==> config.mk <==
export PLATFORM = asap7
export DESIGN_NAME = wdt_rst_pulse_gen
export DESIGN_NICKNAME = d
export VERILOG_FILES = /design/src/rtl/wdt_pkg.sv /design/src/rtl/wdt_rst_pulse.sv /design/src/rtl/wdt_rst_pulse_gen.sv
export SDC_FILE = /design/constraint.sdc
export NUM_CORES = 1
export LEC_CHECK = 0
export ABC_AREA = 1
export BUFFER_PORTS_ARGS = -buffer_cell BUFx2_ASAP7_75t_R
export CORE_MARGIN = 3
export CORE_UTILIZATION = 41
export CORNER = BC
export CTS_BUF_LIST = BUFx16f_ASAP7_75t_R
export DETAILED_ROUTE_END_ITERATION = 7
export GPL_TIMING_DRIVEN = 0
export HOLD_SLACK_MARGIN = 12.0
export PLACE_DENSITY = 0.65
export SLEW_MARGIN = 0
export SYNTH_ARGS = -nofsm -noshare
export SYNTH_HDL_FRONTEND = slang
export SYNTH_SLANG_ARGS = --single-unit
==> constraint.sdc <==
# times in ps, capacitances in fF
create_clock -name pclk -period 430 [get_ports pclk]
set_input_delay 64.5 -clock pclk [delete_from_list [all_inputs] [get_ports pclk]]
set_output_delay 64.5 -clock pclk [all_outputs]
set_load 0.5 [all_outputs]
==> src/rtl/wdt_pkg.sv <==
// Shared types and helpers for the watchdog reset-pulse generator.
package wdt_pkg;

  typedef enum logic [1:0] {
    ST_IDLE      = 2'd0,
    ST_COUNT     = 2'd1,
    ST_INTR_WAIT = 2'd2,
    ST_RST_PULSE = 2'd3
  } wdt_state_e;

  localparam int RPL_W = 3;
  localparam int PLS_W = 9;

  // Pulse length in cycles for a given code: 2^(code+1), 2..256.
  function automatic logic [PLS_W-1:0] rpl_len(input logic [RPL_W-1:0] code);
    logic [PLS_W-1:0] one;
    one = PLS_W'(1);
    return one << (int'(code) + 1);
  endfunction

endpackage

==> src/rtl/wdt_rst_pulse.sv <==
// Reset pulse shaper: on start, drives wdt_rst high for rpl_len(code) cycles.
module wdt_rst_pulse
  import wdt_pkg::*;
(
  input  logic             pclk,
  input  logic             rst,
  input  logic             start,
  input  logic [RPL_W-1:0] code,
  output logic             wdt_rst,
  output logic             done
);

  logic [PLS_W-1:0] pcnt_q, pcnt_d;
  logic             wdt_rst_q, wdt_rst_d;

  // The code only matters at start; loading N-1 here is what freezes it.
  always_comb begin
    pcnt_d    = pcnt_q;
    wdt_rst_d = wdt_rst_q;
    if (start) begin
      wdt_rst_d = 1'b1;
      pcnt_d    = rpl_len(code) - PLS_W'(1);
    end else if (wdt_rst_q) begin
      if (pcnt_q == '0) wdt_rst_d = 1'b0;
      else              pcnt_d    = pcnt_q - PLS_W'(1);
    end
  end

  always_ff @(posedge pclk) begin
    if (rst) begin
      pcnt_q    <= '0;
      wdt_rst_q <= 1'b0;
    end else begin
      pcnt_q    <= pcnt_d;
      wdt_rst_q <= wdt_rst_d;
    end
  end

  assign wdt_rst = wdt_rst_q;
  assign done    = wdt_rst_q && (pcnt_q == '0);

endmodule

==> src/rtl/wdt_rst_pulse_gen.sv <==
// Watchdog core: timeout down-counter, optional interrupt stage, reset pulse.
// state        | meaning
// ST_IDLE      | disabled, counter held at 0
// ST_COUNT     | counting down toward first timeout
// ST_INTR_WAIT | interrupt raised, counting toward second timeout
// ST_RST_PULSE | reset pulse in progress, all kicks ignored
module wdt_rst_pulse_gen
  import wdt_pkg::*;
#(
  parameter int CNT_W    = 16,
  parameter int HC_RPL   = 0,
  parameter int DFLT_RPL = 0
) (
  input  logic             pclk,
  input  logic             rst,
  input  logic             wdt_en,
  input  logic             rmod,
  input  logic             restart,
  input  logic             intr_clr,
  input  logic [CNT_W-1:0] top,
  input  logic [RPL_W-1:0] rpl,
  output logic             wdt_rst,
  output logic             wdt_intr,
  output logic [CNT_W-1:0] cnt_val
);

  wdt_state_e       state_q, state_d;
  logic [CNT_W-1:0] cnt_q, cnt_d;
  logic             intr_q, intr_d;
  logic             pulse_start, pulse_done;
  logic             kick, tc;
  logic [RPL_W-1:0] rpl_eff;

  assign kick    = restart | intr_clr;
  assign tc      = (cnt_q == '0);
  assign rpl_eff = (HC_RPL != 0) ? RPL_W'(DFLT_RPL) : rpl;

  always_ff @(posedge pclk) begin
    if (rst) begin
      state_q <= ST_IDLE;
      cnt_q   <= '0;
      intr_q  <= 1'b0;
    end else begin
      state_q <= state_d;
      cnt_q   <= cnt_d;
      intr_q  <= intr_d;
    end
  end

  always_comb begin
    state_d = state_q;
    case (state_q)
      ST_IDLE:      if (wdt_en) state_d = ST_COUNT;
      ST_COUNT: begin
        if (!wdt_en)   state_d = ST_IDLE;
        else if (kick) state_d = ST_COUNT;
        else if (tc)   state_d = rmod ? ST_INTR_WAIT : ST_RST_PULSE;
      end
      ST_INTR_WAIT: begin
        if (!wdt_en)   state_d = ST_IDLE;
        else if (kick) state_d = ST_COUNT;
        else if (tc)   state_d = ST_RST_PULSE;
      end
      ST_RST_PULSE: if (pulse_done) state_d = wdt_en ? ST_COUNT : ST_IDLE;
      default:      state_d = ST_IDLE;
    endcase
  end

  always_comb begin
    cnt_d       = cnt_q;
    intr_d      = intr_q;
    pulse_start = 1'b0;
    case (state_q)
      ST_IDLE: begin
        cnt_d  = wdt_en ? top : '0;
        intr_d = 1'b0;
      end
      ST_COUNT, ST_INTR_WAIT: begin
        if (!wdt_en) begin
          cnt_d  = '0;
          intr_d = 1'b0;
        end else if (kick) begin
          cnt_d  = top;
          intr_d = 1'b0;
        end else if (tc) begin
          // First timeout in interrupt mode arms the second stage instead of firing.
          if (state_q == ST_COUNT && rmod) begin
            intr_d = 1'b1;
            cnt_d  = top;
          end else begin
            pulse_start = 1'b1;
          end
        end else begin
          cnt_d = cnt_q - CNT_W'(1);
        end
      end
      ST_RST_PULSE: begin
        if (pulse_done) begin
          intr_d = 1'b0;
          cnt_d  = wdt_en ? top : '0;
        end
      end
      default: begin
        cnt_d  = '0;
        intr_d = 1'b0;
      end
    endcase
  end

  wdt_rst_pulse u_pulse (
    .pclk    (pclk),
    .rst     (rst),
    .start   (pulse_start),
    .code    (rpl_eff),
    .wdt_rst (wdt_rst),
    .done    (pulse_done)
  );

  assign wdt_intr = intr_q;
  assign cnt_val  = cnt_q;

endmodule

==> flow_summary.yaml, run 1 <==
placement:
  pre_cts_ws_ps: 157
  dp.final_hpwl_um: 586
  gp_congestion: 0.529
  port_buffers: 41
global_routing:
  first_global_vias: 2378
  grt_pass1_wl_um: 1130
  gr-total-overflow: 0
  grt_usage_pct: 3.88
  grt_max_degree: 11
timing:
  fin_crit_sh_pct: 59.1
  clock_skew_ps: 2.36
  period_needed_ps: 254
  hold_ws_ps: 44.6
  setup_ws_ps: 176
  report.final.slew_viol_count: 0
  tns_ps: 0
  fmax_mhz: 3940
  hold_violations: 0
  slew-limit-headroom_pct: 79.6
  rsz0062_at_grt: "no"
  worst_pin_slew_ps: 65.4
  finalSetupViolCount: 0
worst_hold_path:
  holdPathStages: 1
  hp-class: "register to register"
  hold_path_end: "state_q[1]"
  holdCritStartpoint: "state_q[1]"
setup_path:
  timing.reg2reg.setup_slack_ps: 176
  crit_type: "register to register"
  crit_cells: 12
  critPathMaxStageDelay_ps: 46
  required_ps: 450
  cp.arrival_ps: 274
  r2r-start: "cnt_val[0]"
  cp-start-kind: "register"
  ff2ff_path_depth: 12
  reg2reg_to: "u_pulse.pcnt_q[7]"
  crit_buf_inv: 1
  crit_top_cell: "NAND2x2"
  crit_slowest_cell: "DFFHQNx1"
  crit_fanout: 10
  crit_chain: "NAND2x2, NOR2x2, NAND2x2, NOR2x2, NAND2x2, BUFx12f, NAND2x2, NAND2x2, NAND3x1, NOR2x1, NOR2x1, AOI21x1"
  critical-path-top-delay-family: "simple AND/OR/NAND/NOR gates"
  end_kind: "register"
logic_synthesis:
  syn_nets: 321
  syn_area_um2: 33.5
  avgSynthCellArea_um2: 0.113
  synth_warnings: 1
  synth-xor-area-share_pct: 3.40
  ys_seq_area_share_pct: 25.3
  synth_flop_cell: "DFFHQNx1"
  yosys.area_share.simple_pct: 40.2
  synth_compound_area_share_pct: 22.7
  synthArstFlopShare_pct: 0
  synth_fa_ha_area_share_pct: 0
  synth_comb_area_leader: "simple AND/OR/NAND/NOR gates"
  yosys_register_bits: 29
  syn_inst: 296
  synth.distinct_cells: 28
pwr:
  power_density_nw_per_um2: 8230
  leakage_uw: 0.0264
  power.total_uw: 330
  vdd_drop_max_mv: 2.31
detailed_routing:
  dr_wl_m4_um: 33
  wl_m2_um: 289
  first_pass_iters: 2
  wirelength_um: 708
  ant_nets: 0
  routed-via-count: 2406
  m3_length_um: 336
  via_per_inst: 5.88
  drtIter0Drc: 20
  wl_per_cell_um: 1.73
  drc_errors: 0
finish:
  regArea_um2: 8.46
  fill_cells: 440
  layout_common_cells: "NAND2x1 (50), BUFx2 (46), INVx1 (43)"
  drive_gt1_share_pct: 28.1
  fin_nets: 369
  multi_input_area_um2: 22.2
  area_growth_pct: 19.8
  antenna_cells: 0
  layout_commonest_cell: "NAND2x1"
clocking:
  htreeDepth: 2
  cts.sink_count: 29
  numCtsBuffers: 5
  ctsResizeCount: 0
  root_buffer: "BUFx16f"
  cts_tree: "done"
  cts_hold_buf: 0
  cts_buffer_depth: 2
  cts_setup_buffers: 0
  worstSkewPairLatency_ps: 31
  path_clk_slew_ps: 8
die:
  start_util_pct: 43.2
  chipWidth_um: 15.0
  io_pins: 43
  rows: 32
  die-area_um2: 226
  dieHeight_um: 15.0
  core_area_um2: 77.4
outcome:
  outcome: "completed"
job:
  cap_violations: 0
## kinds of logic after synthesis
group                  after synthesis
AND/OR/NAND/NOR                    137
AO/OA/AOI/OAI                       71
buffers and inverters               52
flip-flops                          29
XOR/XNOR                             7
## metrics by stage
step	instance area [µm²]	instances	utilization, %
finish	40.1	409	51.8
global route	40.1	409	51.8
CTS	40.1	409	51.8
detailed placement	38.3	401	49.5
global placement	38.3	401	49.5
floorplan	33.5	296	-
## synth_stat cells (5+ instances only)
master / number / area [µm²]
XOR2x2: 6 / 0.962
INVx1: 42 / 1.84
OR3x1: 8 / 0.700
NAND2x1: 50 / 4.37
OA21x2: 8 / 0.816
NOR2x1: 24 / 2.10
OAI21x1: 10 / 1.17
AOI21x1: 27 / 3.15
NAND2x2: 8 / 1.17
BUFx2: 5 / 0.365
AND3x1: 17 / 1.49
NAND3x1: 8 / 1.28
AND2x2: 12 / 1.05
AO21x1: 23 / 2.01
DFFHQNx1: 29 / 8.46
## sequential cells by signal, indices dropped and copies added (netlist names)
signal and count:
state_q 2, u_pulse.wdt_rst 1, cnt_val 16, u_pulse.pcnt_q 9
wdt_intr 1
## worst max-delay path by stage
stage	to	startpoint	slack, ps
floorplan	u_pulse.pcnt_q[7]	wdt_en	188
global placement	u_pulse.pcnt_q[7]	wdt_en	159
detailed placement	u_pulse.pcnt_q[7]	wdt_en	157
CTS	u_pulse.pcnt_q[7]	cnt_val[0]	176
global route	u_pulse.pcnt_q[7]	cnt_val[0]	164
finish	u_pulse.pcnt_q[7]	cnt_val[0]	176
## final cells by class
type / instances / area share, %
Clock inverter: 3 / 0.436
Tap cell: 64 / 4.65
Inverter: 44 / 4.91
Timing Repair Buffer: 41 / 7.45
Clock buffer: 5 / 4.00
Multi-Input combinational cell: 215 / 55.3
Buffer: 8 / 2.14
Sequential cell: 29 / 21.1
## routing by layer
layer	share of wire [%]	global-route usage (%)
M2	41	7.95
M3	47	7.76
M4	4.7	1.02
M5	6.9	2.12
M6	0	0
M7	0	0
## worst register-to-register path: stages, from the launching register on
cell and delay, ps:
DFFHQNx1 46, NAND2x2 20, NOR2x2 18, NAND2x2 19, NOR2x2 27, NAND2x2 22
BUFx12f 19, NAND2x2 10, NAND2x2 13, NAND3x1 18, NOR2x1 13, NOR2x1 11
AOI21x1 9
## report_power, final
group	total (µW)	internal, µW	switching, µW
clock network	157	108	48.9
registers	110	107	3.33
logic	63.4	27.3	36.0
No activity file was read; power rests on OpenSTA's default activity.
==> run 2: changes to the inputs <==
- clock period: 430 -> 250 ps (I/O delays scaled with it)
==> run 2 against run 1 <==
  * Sequential power up 72%
  * Flip-flop and latch count did not move
  * Largest power group unchanged
  * Cell count grew 2.7%
  * Largest cell class unchanged
  * Count of clock-buffer cells in the layout stayed put
  * Clock skew increased by 0.13 ps
  * Setup slack lost 160 ps
  * Design area is 2.9% higher
==> flow_summary.yaml, run 2 (synthesis gave the netlist of run 1 again) <==
outcome:
  outcome: "completed"
clocking:
  cts_hold_buf: 0
  htreeDepth: 2
  root_buffer: "BUFx16f"
  path_clk_slew_ps: 8
  cts_buffer_depth: 2
  cts.sink_count: 29
  numCtsBuffers: 5
  worstSkewPairLatency_ps: 32
  cts_tree: "done"
die:
  start_util_pct: 43.2
  io_pins: 43
  dieHeight_um: 15.0
  rows: 32
  core_area_um2: 77.4
  chipWidth_um: 15.0
  die-area_um2: 226
placement:
  gp_congestion: 0.529
  placed_area_um2: 38.3
  dp_cells: 401
  pre_cts_ws_ps: -5.67
  dp.final_hpwl_um: 586
  port_buffers: 41
global_routing:
  grt_max_degree: 11
  first_global_vias: 2404
  grt_usage_pct: 3.92
  gr-total-overflow: 0
  grt_pass1_wl_um: 1140
setup_path:
  reg2reg_to: "u_pulse.pcnt_q[7]"
  crit_slowest_cell: "DFFHQNx1"
  critical-path-top-delay-family: "simple AND/OR/NAND/NOR gates"
  endpoint: "u_pulse.pcnt_q[7]"
  required_ps: 275
  ff2ff_path_depth: 11
  crit_top_cell: "NOR2x1"
  crit_buf_inv: 1
  cp.arrival_ps: 263
  crit_cells: 11
  cp-startpoint: "state_q[1]"
  crit_chain: "XOR2x2, NAND2x2, NOR2x2, BUFx6f, NAND3x1, NAND2x1, NOR2x1, NAND2x1, NOR2x1, NOR2x1, AOI21x1"
  crit_type: "register to register"
  timing.reg2reg.setup_slack_ps: 12
  cp-start-kind: "register"
  end_kind: "register"
  r2r-start: "state_q[1]"
  critPathMaxStageDelay_ps: 47
  crit_fanout: 6
finish:
  antenna_cells: 0
  layout_commonest_cell: "NAND2x1"
  drive_gt1_share_pct: 30.6
  fin_nets: 380
  fin_area_um2: 41.3
  layout_common_cells: "NAND2x1 (50), BUFx2 (46), INVx1 (43)"
  stdcell_count: 420
  largest_reg_flops: 16
  regArea_um2: 8.47
  multi_input_area_um2: 22.2
  area_growth_pct: 23.2
  fill_cells: 437
detailed_routing:
  via_per_inst: 5.90
  drc_errors: 0
  wirelength_um: 719
  ant_nets: 0
  first_pass_iters: 2
  wl_per_cell_um: 1.71
  routed-via-count: 2480
  drtIter0Drc: 33
timing:
  finalSetupViolCount: 0
  setup_ws_ps: 11.9
  tns_ps: 0
  fmax_mhz: 4200
  period_needed_ps: 238
  worst_pin_slew_ps: 65.9
  slew-limit-headroom_pct: 79.4
  clock_skew_ps: 2.49
  hold_violations: 0
  rsz0062_at_grt: "no"
  report.final.slew_viol_count: 0
  fin_crit_sh_pct: 95.3
worst_hold_path:
  hp-class: "primary input to register"
pwr:
  power_density_nw_per_um2: 14000
  leakage_uw: 0.0278
  vdd_drop_max_mv: 3.92
job:
  cap_violations: 0
==> run 2: cell count changes in the layout (fill, tap and decap cells not counted), sizes merged <==
cell,before,now
BUF,54,65
==> run 2: worst min-delay path by stage <==
stage,startpoint,slack [ps],endpoint,cells after the start
3_3_place_gp,state_q[1],44,state_q[1],1
5_1_grt,top[13],23,cnt_val[13],3
2_1_floorplan,top[13],42,cnt_val[13],2
3_5_place_dp,state_q[1],45,state_q[1],1
6_report,top[13],22,cnt_val[13],3
4_1_cts,top[13],22,cnt_val[13],3
==> run 2: repair_timing <==
action | in CTS | in global routing
resized for setup | 0 | 1
setup buffers | 4 | 7
pin swaps | 1 | 1
setup endpoints to repair | 6 | 12
==> run 2: metal layers <==
layer	part of all wire [%]	track usage [%]	routed length [µm]	vias to the layer above
M1	-	-	-	1068
M2	40	8.05	289	1296
M3	48	7.88	345	84
M4	4.9	0.966	35	32
M5	7.0	2.12	50	0
M6	0	0	0	0
M7	0	0	0	-
==> run 2: metrics by stage <==
step,total power (µW),utilization [%],hold slack [ps]
after floorplan,278,-,41.6
after global placement,302,49.5,43.9
after detailed placement,303,49.5,44.6
after CTS,575,52.3,21.8
after global routing,591,53.3,22.8
final,576,53.3,22.2
==> run 2: cell type report <==
class,count,share of cell area (%)
buffer,8,2.08
clock buffer,5,3.89
clock inverter,3,0.424
inverter,44,4.77
multi-input combinational,215,53.8
sequential,29,20.5
tap,64,4.52
timing repair buffer,52,10.0
==> run 2: worst reg2reg max path, delay by kind of cell, from the launching register on <==
kind	cells	stage delay, ps
compound gates	1	7
buf+inv	1	18
simple gates	8	126
flops	1	47
xor+xnor	1	33
==> run 2: power breakdown <==
group          total (µW)  switching (µW)  leakage, µW  internal (µW)
Clock                 270            84.4      0.00173            185
Combinational         117            63.8       0.0213           53.3
Sequential            189            5.44      0.00478            184
